This run uses the IHP SG13G2 PDK with a modified .lib file. The gates' delay, capacitance and power values were changed, so the results differ from those of the original IHP SG13G2. The other PDK files (.lef, .gds, wire RC) are unchanged.

[src/rtl/conv2d_stream_kxk.sv]
// Streaming KxK "valid" 2-D convolution with valid/ready backpressure, frame markers,
// rounding and saturation to the pixel range.
// Optional feature macro: CONV_ABS_EN (negative results become their magnitude instead of 0).
// Reset rstn is asynchronous and active-high.
module conv2d_stream_kxk #(
  parameter int unsigned PIX_W  = 8,
  parameter int unsigned COEF_W = 16,
  parameter int unsigned ACC_W  = 32,
  parameter int unsigned K      = 3,
  parameter int unsigned IMG_W  = 64,
  parameter int unsigned IMG_H  = 64,
  parameter int unsigned SHIFT  = 8
) (
  input  logic                       clk,
  input  logic                       rstn,
  input  logic                       in_valid,
  output logic                       in_ready,
  input  logic                       in_sof,
  input  logic [PIX_W-1:0]           in_px,
  input  logic                       kernel_wr,
  input  logic [$clog2(K*K)-1:0]     kernel_addr,
  input  logic [COEF_W-1:0]          kernel_data,
  output logic                       out_valid,
  input  logic                       out_ready,
  output logic                       out_sof,
  output logic                       out_eol,
  output logic [PIX_W-1:0]           out_px
);

  localparam int unsigned NTap   = K * K;
  localparam int unsigned Center = NTap / 2;
  localparam int unsigned XW     = $clog2(IMG_W);
  localparam int unsigned YW     = $clog2(IMG_H);
  localparam logic signed [COEF_W-1:0] Ident  = COEF_W'(1) << SHIFT;
  localparam logic signed [ACC_W-1:0]  Rnd    = (SHIFT > 0) ? (ACC_W'(1) << (SHIFT - 1)) : '0;
  localparam logic signed [ACC_W-1:0]  PixMax = {{(ACC_W-PIX_W){1'b0}}, {PIX_W{1'b1}}};

  logic                     adv, accept, win_done;
  logic [XW-1:0]            x_q, x_d, cur_x;
  logic [YW-1:0]            y_q, y_d, cur_y;
  logic [PIX_W-1:0]         lb_q  [K-1][IMG_W];
  logic [PIX_W-1:0]         col   [K];
  logic [PIX_W-1:0]         win_q [NTap];
  logic signed [COEF_W-1:0] coef_q [NTap];
  logic signed [ACC_W-1:0]  prod_d [NTap];
  logic signed [ACC_W-1:0]  prod_q [NTap];
  logic signed [ACC_W-1:0]  sum, scaled, mag;
  logic [PIX_W-1:0]         px_d;
  logic                     s1_valid, s1_sof, s1_eol;
  logic                     s2_valid, s2_sof, s2_eol;

  // Whole pipeline moves together; a stalled output register freezes everything upstream.
  assign adv      = out_ready | ~out_valid;
  assign in_ready = adv;
  assign accept   = in_valid & adv;

  // A frame-start pixel is always position (0,0) regardless of the counters.
  assign cur_x    = in_sof ? '0 : x_q;
  assign cur_y    = in_sof ? '0 : y_q;
  assign win_done = (cur_x >= XW'(K - 1)) && (cur_y >= YW'(K - 1));

  // Raster position of the next pixel.
  always_comb begin
    x_d = x_q;
    y_d = y_q;
    if (accept) begin
      if (cur_x == XW'(IMG_W - 1)) begin
        x_d = '0;
        y_d = (cur_y == YW'(IMG_H - 1)) ? '0 : cur_y + YW'(1);
      end else begin
        x_d = cur_x + XW'(1);
        y_d = cur_y;
      end
    end
  end

  // Position counters.
  always_ff @(posedge clk or posedge rstn) begin
    if (rstn) begin
      x_q <= '0;
      y_q <= '0;
    end else begin
      x_q <= x_d;
      y_q <= y_d;
    end
  end

  // New window column: line buffers hold older rows, in_px is the bottom row.
  always_comb begin
    for (int r = 0; r < K; r++) col[r] = '0;
    col[K-1] = in_px;
    for (int r = 0; r < K - 1; r++) col[r] = lb_q[K-2-r][cur_x];
  end

  // Line buffers, window shift register and products; contents masked by valids, so no reset.
  always_ff @(posedge clk) begin
    if (accept) begin
      lb_q[0][cur_x] <= in_px;
      for (int j = 1; j < K - 1; j++) lb_q[j][cur_x] <= lb_q[j-1][cur_x];
      for (int r = 0; r < K; r++) begin
        for (int c = 0; c < K; c++) begin
          if (c < K - 1) win_q[r*K+c] <= win_q[r*K+c+1];
          else           win_q[r*K+c] <= col[r];
        end
      end
    end
    if (adv) begin
      for (int i = 0; i < NTap; i++) prod_q[i] <= prod_d[i];
    end
  end

  // Signed coefficient times zero-extended pixel.
  always_comb begin
    for (int i = 0; i < NTap; i++) begin
      prod_d[i] = $signed({{(ACC_W-COEF_W){coef_q[i][COEF_W-1]}}, coef_q[i]})
                * $signed({{(ACC_W-PIX_W){1'b0}}, win_q[i]});
    end
  end

  // Adder tree, round-half-up, shift and clamp to the pixel range.
  always_comb begin
    sum = '0;
    for (int i = 0; i < NTap; i++) sum = sum + prod_q[i];
    scaled = (sum + Rnd) >>> SHIFT;
`ifdef CONV_ABS_EN
    mag = scaled[ACC_W-1] ? -scaled : scaled;
`else
    mag = scaled[ACC_W-1] ? '0 : scaled;
`endif
    // Negating the most negative value wraps negative; saturate that too.
    px_d = (mag[ACC_W-1] || (mag > PixMax)) ? {PIX_W{1'b1}} : mag[PIX_W-1:0];
  end

  // Coefficient registers, identity kernel at reset.
  always_ff @(posedge clk or posedge rstn) begin
    if (rstn) begin
      for (int i = 0; i < NTap; i++) coef_q[i] <= (i == Center) ? Ident : '0;
    end else if (kernel_wr && (32'(kernel_addr) < NTap)) begin
      coef_q[kernel_addr] <= kernel_data;
    end
  end

  // Pipeline valids, markers and output register.
  always_ff @(posedge clk or posedge rstn) begin
    if (rstn) begin
      s1_valid  <= 1'b0;
      s1_sof    <= 1'b0;
      s1_eol    <= 1'b0;
      s2_valid  <= 1'b0;
      s2_sof    <= 1'b0;
      s2_eol    <= 1'b0;
      out_valid <= 1'b0;
      out_sof   <= 1'b0;
      out_eol   <= 1'b0;
      out_px    <= '0;
    end else if (adv) begin
      s1_valid  <= accept & win_done;
      s1_sof    <= (cur_x == XW'(K - 1)) && (cur_y == YW'(K - 1));
      s1_eol    <= (cur_x == XW'(IMG_W - 1));
      s2_valid  <= s1_valid;
      s2_sof    <= s1_sof;
      s2_eol    <= s1_eol;
      out_valid <= s2_valid;
      out_sof   <= s2_valid & s2_sof;
      out_eol   <= s2_valid & s2_eol;
      if (s2_valid) out_px <= px_d;
    end
  end

endmodule

[config.mk]
export PLATFORM = ihp-sg13g2
export DESIGN_NAME = conv2d_stream_kxk
export DESIGN_NICKNAME = d
export VERILOG_FILES = /design/src/rtl/conv2d_stream_kxk.sv
export SDC_FILE = /design/constraint.sdc
export NUM_CORES = 2
export LEC_CHECK = 0
export ABC_CLOCK_PERIOD_IN_PS = 3200
export BUFFER_PORTS_ARGS = -buffer_cell sg13g2_buf_2
export CAP_MARGIN = 5
export CORE_AREA = 22 22 684 1182
export CTS_BUF_LIST = sg13g2_buf_8
export DETAILED_ROUTE_END_ITERATION = 10
export DIE_AREA = 0 0 706 1204
export GPL_ROUTABILITY_DRIVEN = 0
export LIB_FILES = /design/modified/sg13g2_stdcell_typ_1p20V_25C.lib
export PLACE_DENSITY = 0.46
export SYNTH_ARGS = -nofsm -noshare
export SYNTH_HDL_FRONTEND = slang
export SYNTH_SLANG_ARGS = --single-unit
[constraint.sdc]
create_clock -name clk -period 3.2 [get_ports clk]
set_input_delay 0.64 -clock clk [delete_from_list [all_inputs] [get_ports clk]]
set_output_delay 0.64 -clock clk [all_outputs]
set_load 0.02 [all_outputs]
[ihp-sg13g2_excerpts/config.mk]
# From ihp-sg13g2/config.mk (excerpt)
# A value set with ?= is a default, which the design's own settings replace.
export DONT_USE_CELLS += \
sg13g2_lgcp_1 \
sg13g2_sighold \
sg13g2_slgcp_1 \
sg13g2_dfrbp_2
export CORE_MARGIN ?= 17.5
export PLACE_DENSITY ?= 0.65
export MIN_ROUTING_LAYER    ?= Metal2
export MAX_ROUTING_LAYER    ?= Metal5
[ihp-sg13g2_excerpts/tech.lef]
# From ihp-sg13g2/lef/sg13g2_tech.lef (excerpt)
LAYER Metal2
  TYPE ROUTING ;
  DIRECTION VERTICAL ;
  PITCH 0.48 ;
  WIDTH 0.20 ;
END Metal2
LAYER Metal3
  TYPE ROUTING ;
  DIRECTION HORIZONTAL ;
  PITCH 0.42 ;
  WIDTH 0.20 ;
END Metal3
LAYER Metal4
  TYPE ROUTING ;
  DIRECTION VERTICAL ;
  PITCH 0.48 ;
  WIDTH 0.20 ;
END Metal4
LAYER Metal5
  TYPE ROUTING ;
  DIRECTION HORIZONTAL ;
  PITCH 0.42 ;
  WIDTH 0.20 ;
END Metal5
# From ihp-sg13g2/lef/sg13g2_stdcell.lef (excerpt)
SITE CoreSite
  CLASS CORE ;
  SIZE 0.48 BY 3.78 ;
END CoreSite
[ihp-sg13g2_excerpts/setRC.tcl]
# From ihp-sg13g2/setRC.tcl (excerpt)
# Resistance in kohm and capacitance in pF, per um of wire. Final timing uses extracted values instead.
set_layer_rc -layer Metal2 -resistance 2.53519E-03 -capacitance 1.69121E-04
set_layer_rc -layer Metal3 -resistance 1.54329E-03 -capacitance 1.82832E-04
set_layer_rc -layer Metal4 -resistance 6.31424E-04 -capacitance 1.66454E-04
set_layer_rc -layer Metal5 -resistance 6.84051E-04 -capacitance 8.57431E-05
set_wire_rc -signal -resistance 2.07259E-03 -capacitance 1.73072E-04
set_wire_rc -clock -resistance 2.48603E-03 -capacitance 1.44812E-04
[ihp-sg13g2_excerpts/modified/cells.lib]
/* modified .lib: these are not the original PDK's values */
/* Excerpt of the modified library that the flow read. It holds, for a selection of cell families,
   the type with the most instances after synthesis. It also covers part of the worst setup path
   after synthesis. Some of that path's arcs have their delay table, with only the index points near
   the path's slews and loads. Of an arc's conditions, only those that set its delay on the path are
   kept. The other tables are samples, cut to their first index points. Everything else is left out.
   */
/* /design/modified/sg13g2_stdcell_typ_1p20V_25C.lib (modified) */
library (sg13g2_stdcell_typ_1p20V_25C) {
  delay_model : table_lookup;
  capacitive_load_unit (1,pf);
  leakage_power_unit : "1pW";
  time_unit : "1ns";
  voltage_unit : "1V";
  nom_voltage : 1.2;
  power_lut_template (POWER_7x7ds1) {
    variable_1 : input_transition_time;
    variable_2 : total_output_net_capacitance;
  }
  lu_table_template (TIMING_DELAY_7x7ds1) {
    variable_1 : input_net_transition;
    variable_2 : total_output_net_capacitance;
  }
  power_lut_template (passive_POWER_7x1ds1) {
    variable_1 : input_transition_time;
  }
  cell (sg13g2_a21oi_1) {
    area : 9.072;
    cell_leakage_power : 88.1473;
    pin (Y) {
      direction : "output";
      function : "!((A1*A2)+B1)";
    }
    pin (A1) {
      direction : "input";
      capacitance : 0.00316462;
    }
    pin (A2) {
      direction : "input";
      capacitance : 0.00320196;
    }
    pin (B1) {
      direction : "input";
      capacitance : 0.0030222;
    }
  }
  cell (sg13g2_a22oi_1) {
    area : 10.8486;
    pin (Y) {
      direction : "output";
      function : "!((A1*A2)+(B1*B2))";
      timing () {
        related_pin : "A2";
        timing_sense : negative_unate;
        timing_type : combinational;
        when : "(A1 * B1)";
        cell_rise (TIMING_DELAY_7x7ds1) {
          index_1 ("0.0186, 0.0966");
          index_2 ("0.001, 0.0234, 0.039");
          values ( \
            "0.0337653, 0.105694, 0.154903", \
            "0.0502905, 0.124273, 0.173787" \
          );
        }
      }
    }
    pin (A1) {
      direction : "input";
      capacitance : 0.00325879;
    }
    pin (A2) {
      direction : "input";
      capacitance : 0.00325047;
    }
    pin (B1) {
      direction : "input";
      capacitance : 0.00318976;
    }
    pin (B2) {
      direction : "input";
      capacitance : 0.00316616;
    }
  }
  cell (sg13g2_and2_1) {
    area : 9.072;
    cell_leakage_power : 83.9421;
    pin (X) {
      direction : "output";
      function : "(A*B)";
    }
    pin (A) {
      direction : "input";
      capacitance : 0.0022883;
    }
    pin (B) {
      direction : "input";
      capacitance : 0.00228251;
    }
  }
  cell (sg13g2_and4_2) {
    area : 16.3296;
    pin (X) {
      direction : "output";
      function : "(A*B*C*D)";
      timing () {
        related_pin : "C";
        timing_sense : positive_unate;
        timing_type : combinational;
        cell_fall (TIMING_DELAY_7x7ds1) {
          index_1 ("0.0186, 0.0966");
          index_2 ("0.001, 0.0468");
          values ( \
            "0.0809652, 0.144875", \
            "0.120025, 0.184636" \
          );
        }
      }
    }
    pin (A) {
      direction : "input";
      capacitance : 0.0021363;
    }
    pin (B) {
      direction : "input";
      capacitance : 0.00224332;
    }
    pin (C) {
      direction : "input";
      capacitance : 0.00224135;
    }
    pin (D) {
      direction : "input";
      capacitance : 0.00224739;
    }
  }
  cell (sg13g2_buf_1) {
    area : 7.2576;
    cell_leakage_power : 67.2934;
    pin (X) {
      direction : "output";
      function : "A";
    }
    pin (A) {
      direction : "input";
      capacitance : 0.00226339;
    }
  }
  cell (sg13g2_buf_2) {
    area : 9.072;
    pin (X) {
      direction : "output";
      function : "A";
      timing () {
        related_pin : "A";
        timing_sense : positive_unate;
        timing_type : combinational;
        cell_fall (TIMING_DELAY_7x7ds1) {
          index_1 ("0.0186, 0.0966");
          index_2 ("0.001, 0.0468");
          values ( \
            "0.0415124, 0.0833462", \
            "0.0661835, 0.108901" \
          );
        }
      }
    }
    pin (A) {
      direction : "input";
      capacitance : 0.00261926;
    }
  }
  cell (sg13g2_dfrbpq_1) {
    area : 48.9888;
    cell_leakage_power : 219.522;
    pin (Q) {
      direction : "output";
      function : "IQ";
      timing () {
        related_pin : "CLK";
        timing_sense : non_unate;
        timing_type : rising_edge;
        cell_fall (TIMING_DELAY_7x7ds1) {
          index_1 ("0.0186, 0.0966");
          index_2 ("0.001, 0.0234, 0.039");
          values ( \
            "0.100285, 0.135927, 0.158425", \
            "0.124731, 0.160454, 0.183042" \
          );
        }
      }
    }
    pin (CLK) {
      direction : "input";
      capacitance : 0.00227114;
      internal_power () {
        rise_power (passive_POWER_7x1ds1) {
          index_1 ("0.0186, 0.0966, 0.174");
          values ( \
            "0.00850604, 0.00820859, 0.00822891" \
          );
        }
      }
    }
    pin (D) {
      direction : "input";
      capacitance : 0.00116409;
    }
    pin (RESET_B) {
      direction : "input";
      capacitance : 0.00417106;
    }
    ff (IQ,IQN) {
      clear : "RESET_B'";
      clocked_on : "CLK";
      next_state : "D";
    }
  }
  cell (sg13g2_inv_1) {
    area : 5.4432;
    cell_leakage_power : 42.8422;
    pin (Y) {
      direction : "output";
      function : "!(A)";
      timing () {
        related_pin : "A";
        timing_sense : negative_unate;
        timing_type : combinational;
        cell_rise (TIMING_DELAY_7x7ds1) {
          index_1 ("0.0186, 0.0966");
          index_2 ("0.001, 0.0234, 0.039");
          values ( \
            "0.0123388, 0.0509381, 0.0768822", \
            "0.0239, 0.0764274, 0.103405" \
          );
        }
      }
    }
    pin (A) {
      direction : "input";
      capacitance : 0.00226529;
    }
  }
  cell (sg13g2_mux2_1) {
    area : 18.144;
    cell_leakage_power : 162.584;
    pin (X) {
      direction : "output";
      function : "(!S*A0)+(S*A1)";
      timing () {
        related_pin : "A0";
        timing_sense : positive_unate;
        timing_type : combinational;
        cell_rise (TIMING_DELAY_7x7ds1) {
          index_1 ("0.0186, 0.0966, 0.174");
          index_2 ("0.001, 0.0234");
          values ( \
            "0.0458799, 0.0868911", \
            "0.0665036, 0.107708", \
            "0.0805379, 0.122261" \
          );
        }
      }
    }
    pin (A0) {
      direction : "input";
      capacitance : 0.00291958;
    }
    pin (A1) {
      direction : "input";
      capacitance : 0.00302884;
    }
    pin (S) {
      direction : "input";
      capacitance : 0.00530283;
    }
  }
  cell (sg13g2_nand2_1) {
    area : 7.2576;
    cell_leakage_power : 38.9979;
    pin (Y) {
      direction : "output";
      function : "!(A*B)";
      internal_power () {
        related_pin : "B";
        rise_power (POWER_7x7ds1) {
          index_1 ("0.0186, 0.0966, 0.174");
          index_2 ("0.001, 0.0234, 0.039");
          values ( \
            "0.00143861, 0.00154742, 0.00152922", \
            "0.00132611, 0.00144703, 0.00145086", \
            "0.0014119, 0.00140155, 0.00142892" \
          );
        }
      }
    }
    pin (A) {
      direction : "input";
      capacitance : 0.00219331;
    }
    pin (B) {
      direction : "input";
      capacitance : 0.00226337;
    }
  }
  cell (sg13g2_nand3b_1) {
    area : 12.7008;
    pin (Y) {
      direction : "output";
      function : "!(!A_N*B*C)";
      timing () {
        related_pin : "A_N";
        timing_sense : positive_unate;
        timing_type : combinational;
        cell_rise (TIMING_DELAY_7x7ds1) {
          index_1 ("0.0186, 0.0966");
          index_2 ("0.001, 0.0234, 0.039");
          values ( \
            "0.0378865, 0.082455, 0.112354", \
            "0.0609594, 0.105965, 0.135964" \
          );
        }
      }
    }
    pin (A_N) {
      direction : "input";
      capacitance : 0.00168915;
    }
    pin (B) {
      direction : "input";
      capacitance : 0.00225955;
    }
    pin (C) {
      direction : "input";
      capacitance : 0.00227228;
    }
  }
  cell (sg13g2_nor2_1) {
    area : 7.2576;
    cell_leakage_power : 32.3402;
    pin (Y) {
      direction : "output";
      function : "!(A+B)";
    }
    pin (A) {
      direction : "input";
      capacitance : 0.00304068;
    }
    pin (B) {
      direction : "input";
      capacitance : 0.00291906;
    }
  }
  cell (sg13g2_nor4_2) {
    area : 21.7728;
    pin (Y) {
      direction : "output";
      function : "!(A+B+C+D)";
      timing () {
        related_pin : "A";
        timing_sense : negative_unate;
        timing_type : combinational;
        cell_rise (TIMING_DELAY_7x7ds1) {
          index_1 ("0.0186, 0.0966");
          index_2 ("0.001, 0.0468");
          values ( \
            "0.0789548, 0.274141", \
            "0.0970286, 0.292605" \
          );
        }
      }
    }
    pin (A) {
      direction : "input";
      capacitance : 0.00575888;
    }
    pin (B) {
      direction : "input";
      capacitance : 0.00571716;
    }
    pin (C) {
      direction : "input";
      capacitance : 0.00567206;
    }
    pin (D) {
      direction : "input";
      capacitance : 0.00553397;
    }
  }
  cell (sg13g2_o21ai_1) {
    area : 9.072;
    cell_leakage_power : 60.7872;
    pin (Y) {
      direction : "output";
      function : "!((A1+A2)*B1)";
      timing () {
        related_pin : "B1";
        timing_sense : negative_unate;
        timing_type : combinational;
        when : "(!A1 * A2)";
        cell_fall (TIMING_DELAY_7x7ds1) {
          index_1 ("0.0186, 0.0966, 0.174");
          index_2 ("0.001, 0.0234");
          values ( \
            "0.0201515, 0.0827779", \
            "0.0338703, 0.108837", \
            "0.0411553, 0.131114" \
          );
        }
      }
    }
    pin (A1) {
      direction : "input";
      capacitance : 0.00330412;
    }
    pin (A2) {
      direction : "input";
      capacitance : 0.00327379;
    }
    pin (B1) {
      direction : "input";
      capacitance : 0.00314544;
    }
  }
  cell (sg13g2_or2_1) {
    area : 9.072;
    cell_leakage_power : 81.5754;
    pin (X) {
      direction : "output";
      function : "(A+B)";
      timing () {
        related_pin : "A";
        timing_sense : positive_unate;
        timing_type : combinational;
        cell_fall (TIMING_DELAY_7x7ds1) {
          index_1 ("0.0186, 0.0966");
          index_2 ("0.001, 0.0234");
          values ( \
            "0.0871646, 0.147933", \
            "0.114763, 0.176305" \
          );
        }
      }
    }
    pin (A) {
      direction : "input";
      capacitance : 0.00222187;
    }
    pin (B) {
      direction : "input";
      capacitance : 0.00206741;
    }
  }
  cell (sg13g2_tiehi) {
    area : 7.2576;
    cell_leakage_power : 31.9364;
    pin (L_HI) {
      direction : "output";
      function : "1";
    }
  }
  cell (sg13g2_xnor2_1) {
    area : 14.5152;
    cell_leakage_power : 157.761;
    pin (Y) {
      direction : "output";
      function : "!(A^B)";
      timing () {
        related_pin : "A";
        timing_sense : non_unate;
        timing_type : combinational;
        cell_rise (TIMING_DELAY_7x7ds1) {
          index_1 ("0.0186, 0.0966");
          index_2 ("0.001, 0.0234");
          values ( \
            "0.0359014, 0.123034", \
            "0.0540789, 0.144265" \
          );
        }
      }
      internal_power () {
        related_pin : "B";
        rise_power (POWER_7x7ds1) {
          index_1 ("0.0186, 0.0966");
          index_2 ("0.001, 0.0234, 0.039");
          values ( \
            "0.00509098, 0.00506982, 0.00495432", \
            "0.00487518, 0.00497608, 0.00495156" \
          );
        }
      }
    }
    pin (A) {
      direction : "input";
      capacitance : 0.00539692;
    }
    pin (B) {
      direction : "input";
      capacitance : 0.00488478;
    }
  }
}
Results with the modified .lib:
[Cells and area after synthesis, for the excerpt's cell types]
Instances and area
  nand2_1: number 2586, total area 18768.2 sq um
  o21ai_1: number 1967, total area 17844.6 sq um
  xnor2_1: number 1705, total area 24748.4 sq um
  buf_1: number 1691, total area 12272.6 sq um
  dfrbpq_1: number 1485, total area 72748.4 sq um
  a21oi_1: number 1184, total area 10741.2 sq um
  nor2_1: number 1075, total area 7801.9 sq um
  mux2_1: number 998, total area 18107.7 sq um
  and2_1: number 503, total area 4563.2 sq um
  a22oi_1: number 450, total area 4881.9 sq um
  inv_1: number 449, total area 2444.0 sq um
  or2_1: number 315, total area 2857.7 sq um
  buf_2: number 225, total area 2041.2 sq um
  nand3b_1: number 28, total area 355.6 sq um
  nor4_2: number 8, total area 174.2 sq um
  and4_2: number 1, total area 16.3 sq um
  tiehi: number 1, total area 7.3 sq um
  other types (25): number 2190, total area 28388.1 sq um
  all cells: number 16861, total area 228762.5 sq um

[Worst setup path after synthesis, arc by arc]
No wires, ideal clock.
Start of the path
  kind: register -> register
  clock arrival at the launching flip-flop: 0.0000 ns
Arc by arc
  dfrbpq_1: timing arc CLK to Q, transitions rise to fall, slew at the input 0.0000 ns, fanout 1, load 0.0026 pF, cell delay 0.0970 ns
  buf_2: timing arc A to X, transitions fall to fall, slew at the input 0.0124 ns, fanout 4, load 0.0126 pF, cell delay 0.0501 ns
  or2_1: timing arc A to X, transitions fall to fall, slew at the input 0.0220 ns, fanout 1, load 0.0022 pF, cell delay 0.0917 ns
  buf_1: timing arc A to X, transitions fall to fall, slew at the input 0.0243 ns, fanout 3, load 0.0075 pF, cell delay 0.0484 ns
  and4_2: timing arc C to X, transitions fall to fall, slew at the input 0.0228 ns, fanout 2, load 0.0054 pF, cell delay 0.0893 ns
  or3_2: timing arc B to X, transitions fall to fall, slew at the input 0.0263 ns, fanout 1, load 0.0084 pF, cell delay 0.1690 ns
  buf_8: timing arc A to X, transitions fall to fall, slew at the input 0.0464 ns, fanout 3, load 0.0076 pF, cell delay 0.0535 ns
  a22oi_1: timing arc A2 to Y, transitions fall to rise, slew at the input 0.0133 ns, fanout 1, load 0.0039 pF, cell delay 0.0418 ns
  buf_4: timing arc A to X, transitions rise to rise, slew at the input 0.0402 ns, fanout 4, load 0.0113 pF, cell delay 0.0618 ns
  nand3b_1: timing arc A_N to Y, transitions rise to rise, slew at the input 0.0202 ns, fanout 1, load 0.0027 pF, cell delay 0.0417 ns
  buf_2: timing arc A to X, transitions rise to rise, slew at the input 0.0264 ns, fanout 3, load 0.0086 pF, cell delay 0.0486 ns
  and3_1: timing arc B to X, transitions rise to rise, slew at the input 0.0204 ns, fanout 1, load 0.0039 pF, cell delay 0.1040 ns
  [... 15 more ...]
  buf_2: timing arc A to X, transitions rise to rise, slew at the input 0.0357 ns, fanout 2, load 0.0089 pF, cell delay 0.0520 ns
  o21ai_1: timing arc A2 to Y, transitions rise to fall, slew at the input 0.0210 ns, fanout 1, load 0.0022 pF, cell delay 0.0298 ns
  and3_1: timing arc C to X, transitions fall to fall, slew at the input 0.0240 ns, fanout 1, load 0.0058 pF, cell delay 0.0802 ns
  nor4_2: timing arc A to Y, transitions fall to rise, slew at the input 0.0292 ns, fanout 3, load 0.0113 pF, cell delay 0.1255 ns
  a21o_1: timing arc B1 to X, transitions rise to rise, slew at the input 0.1109 ns, fanout 1, load 0.0028 pF, cell delay 0.0531 ns
  a21o_1: timing arc A1 to X, transitions rise to rise, slew at the input 0.0158 ns, fanout 1, load 0.0032 pF, cell delay 0.0476 ns
  o21ai_1: timing arc B1 to Y, transitions rise to fall, slew at the input 0.0163 ns, fanout 2, load 0.0084 pF, cell delay 0.0404 ns
  xnor2_1: timing arc A to Y, transitions fall to rise, slew at the input 0.0478 ns, fanout 1, load 0.0024 pF, cell delay 0.0481 ns
  nand4_1: timing arc D to Y, transitions rise to fall, slew at the input 0.0369 ns, fanout 1, load 0.0058 pF, cell delay 0.0877 ns
  a21oi_2: timing arc B1 to Y, transitions fall to rise, slew at the input 0.0726 ns, fanout 1, load 0.0087 pF, cell delay 0.0452 ns
  buf_8: timing arc A to X, transitions rise to rise, slew at the input 0.0384 ns, fanout 8, load 0.0245 pF, cell delay 0.0508 ns
  a221oi_1: timing arc B1 to Y, transitions rise to fall, slew at the input 0.0181 ns, fanout 1, load 0.0012 pF, cell delay 0.0254 ns
End of the path
  data arrival time: 2.5123 ns
  required time: 3.1201 ns
  path slack: 0.6078 ns

Results with the modified .lib:
==> flow_summary.toml <==
[global_routing]
grt_pass1_wl_um = 882000
grtUsageTotal = 0.0912
grt_pass1_vias = 107000
gr-total-overflow = 0
grt_max_degree = 9
grt_antenna_before_repair = 49

[place]
place.port_buffers = 45
hpwl_um = 516000

[critical_path]
crit_path_max_incr_delay_ns = 0.23
cp_common_cell = "o21ai_1"
cp_max_fo = 8
cp.required_ns = 3.45
cp.arrival_ns = 3.14
crit_type = "register to register"
start_kind = "register"
critPathCaptureType = "register"
crit_slowest_cell = "nor4_1"

[finish]
multi_input_area_um2 = 137000
regArea_um2 = 72700
layout_commonest_cell = "nand2_1"
final_cell_mix = "nand2_1, o21ai_1, xnor2_1, dfrbpq_1, buf_1"
drive_gt1_frac = 0.0252
fill_cells = 51800
area_delta_synth_final_pct = 4.23
nets = 17900

[synthesis]
avgSynthCellArea_um2 = 13.6
yosysTopAreaCell = "dfrbpq_1"
ys_warn_count = 3
netlist_instances = 16900
synth_area_leaders = "dfrbpq_1, xnor2_1, nand2_1"
synthDistinctLibCells = 42
synth_seq_area_share = 0.318
synth_area_um2 = 229000
ys_ff_latch = 1485
netlist.area_leader.share = 0.318

[sta]
slew_headroom = 0.772
final-hold-violation-count = 0
fin_setup_tns_ns = 0
fin_worst_skew_ns = 0.0315
worst_pin_slew_ns = 0.573
finalSetupViolCount = 0
rsz0062_at_grt = "no"
clock.fmax_mhz = 345
fin_crit_sh = 0.905
min_period_ns = 2.89
slew_viol_final = 0
drv_fanout = 1
hold_slack_ns = 0.173

[clock_network]
ctsHoldBuffers = 0
clk_path_buf_depth = 4
cts_root_buf = "buf_8"
cts_tree = "done"
numCtsBuffers = 225
htree_levels = 5
path_clk_slew_ns = 0.03
clkLatencyLatePin_ns = 0.34
clock_sinks = 1485

[job]
cap_violations = 0

[die]
nWellTaps = 0
dieArea_um2 = 850000
rows = 306
die_h_um = 1200
die_x_um = 706
coreArea_um2 = 766000
initial_core_util = 0.299
ios = 46

[run_status]
status = "finished, violations left"
violations = "fanout limit"

[drt]
drt-vias-per-instance = 6.46
vias = 116000
firstDrtPassIters = 7
wl_per_cell_um = 35.1
wirelength_um = 628000
drt.antenna.violating_nets = 0
drtIter0Drc = 8674
drcViolationCount = 0

[hold_path]
hold_path.class = "register to register"
==> flip-flops by register name (all words and copies together), names as in the netlist <==
| name | cells |
|---|---|
| s2_sof | 1 |
| win_q | 72 |
| out_px | 8 |
| x_q | 6 |
| s2_eol | 1 |
| prod_q | 216 |
| coef_q | 144 |
| s1_sof | 1 |
| s1_valid | 1 |
| s1_eol | 1 |
| y_q | 6 |
| out_sof | 1 |
| s2_valid | 1 |
| out_valid | 1 |
| out_eol | 1 |
| lb_q | 1024 |
==> worst max-delay path, delay by kind of cell, from the launching register on <==
| family | cells | cell delay, ns |
|---|---|---|
| buf+inv | 1 | 0.12 |
| compound gates | 11 | 0.89 |
| xor+xnor | 3 | 0.27 |
| flops | 1 | 0.16 |
| simple gates | 11 | 1.37 |
==> cells in the mapped netlist, drive strengths merged <==
master / count
and4: 16
nor3: 182
tiehi: 1
nand3: 233
or2: 317
nand2b: 247
a221oi: 145
nor2: 1079
nand2: 2595
nand3b: 28
and3: 44
a22oi: 450
a21oi: 1188
buf: 2067
mux4: 80
mux2: 998
xor2: 421
nand4: 144
nor2b: 164
a21o: 255
o21ai: 1967
inv: 450
xnor2: 1705
nor4: 50
or4: 18
and2: 503
or3: 29
dfrbpq: 1485
==> cell families after synthesis <==
logic type | count (synthesis) | share of synthesized area
and+or+nand+nor | 5649 | 0.200
buffers and inverters | 2517 | 0.0852
xor gates and xnor gates | 2126 | 0.135
DFF | 1485 | 0.318
other | 1 | 0.0000317
AOI/OAI and AO/OA | 4005 | 0.170
muxes | 1078 | 0.0925
==> metrics by stage <==
| stage | setup slack, ns | util | instance area, um2 | instances |
|---|---|---|---|---|
| after global routing | 0.00487 | 0.311 | 238000 | 17900 |
| after global placement | 0.237 | 0.304 | 233000 | 17600 |
| final | 0.305 | 0.311 | 238000 | 17900 |
| after CTS | 0.207 | 0.311 | 238000 | 17900 |
| after floorplan | 0.608 | - | 238000 | 18200 |
| after detailed placement | 0.239 | 0.304 | 233000 | 17600 |
==> worst paths after layout <==
path                              startpoint              to  slack, ns  cells past startpoint
worst max-delay path              coef_q[82]  prod_q[0][118]       0.31                     26
worst min-delay path            lb_q[0][515]    lb_q[0][515]       0.17                      2
worst max register to register    coef_q[82]  prod_q[0][118]       0.31                     26
worst min register to register  lb_q[0][515]    lb_q[0][515]       0.17                      2
max in group asynchronous               rstn      coef_q[39]       1.91                      5
min in group asynchronous               rstn      coef_q[57]       0.66                      2
==> layer usage <==
| metal | wire length, um | vias to the layer above | global-route usage |
|---|---|---|---|
| Metal1 | - | 57800 | - |
| Metal2 | 375000 | 54100 | 0.265 |
| Metal3 | 208000 | 3697 | 0.108 |
| Metal4 | 44700 | 18 | 0.00734 |
| Metal5 | 91 | - | 0 |
==> final cells by class <==
type / instances / area share
Sequential cell: 1485 / 0.305
Inverter: 450 / 0.0103
Tie cell: 1312 / 0.0399
Multi-Input combinational cell: 12900 / 0.573
Timing Repair Buffer: 1531 / 0.0489
Clock buffer: 230 / 0.0228
Clock inverter: 11 / 0.000289
Antenna cell: 5 / 0.000114
==> timing repair <==
| action | CTS | global route |
|---|---|---|
| endpoints found under the hold margin | 0 | 0 |
| setup buffers | 0 | 7 |
| resized for setup | 0 | 2 |
| setup endpoints to repair | 0 | 6 |
Power is not shown: default switching activity piles up to over one toggle a cycle in this logic, so the estimate is an artifact.
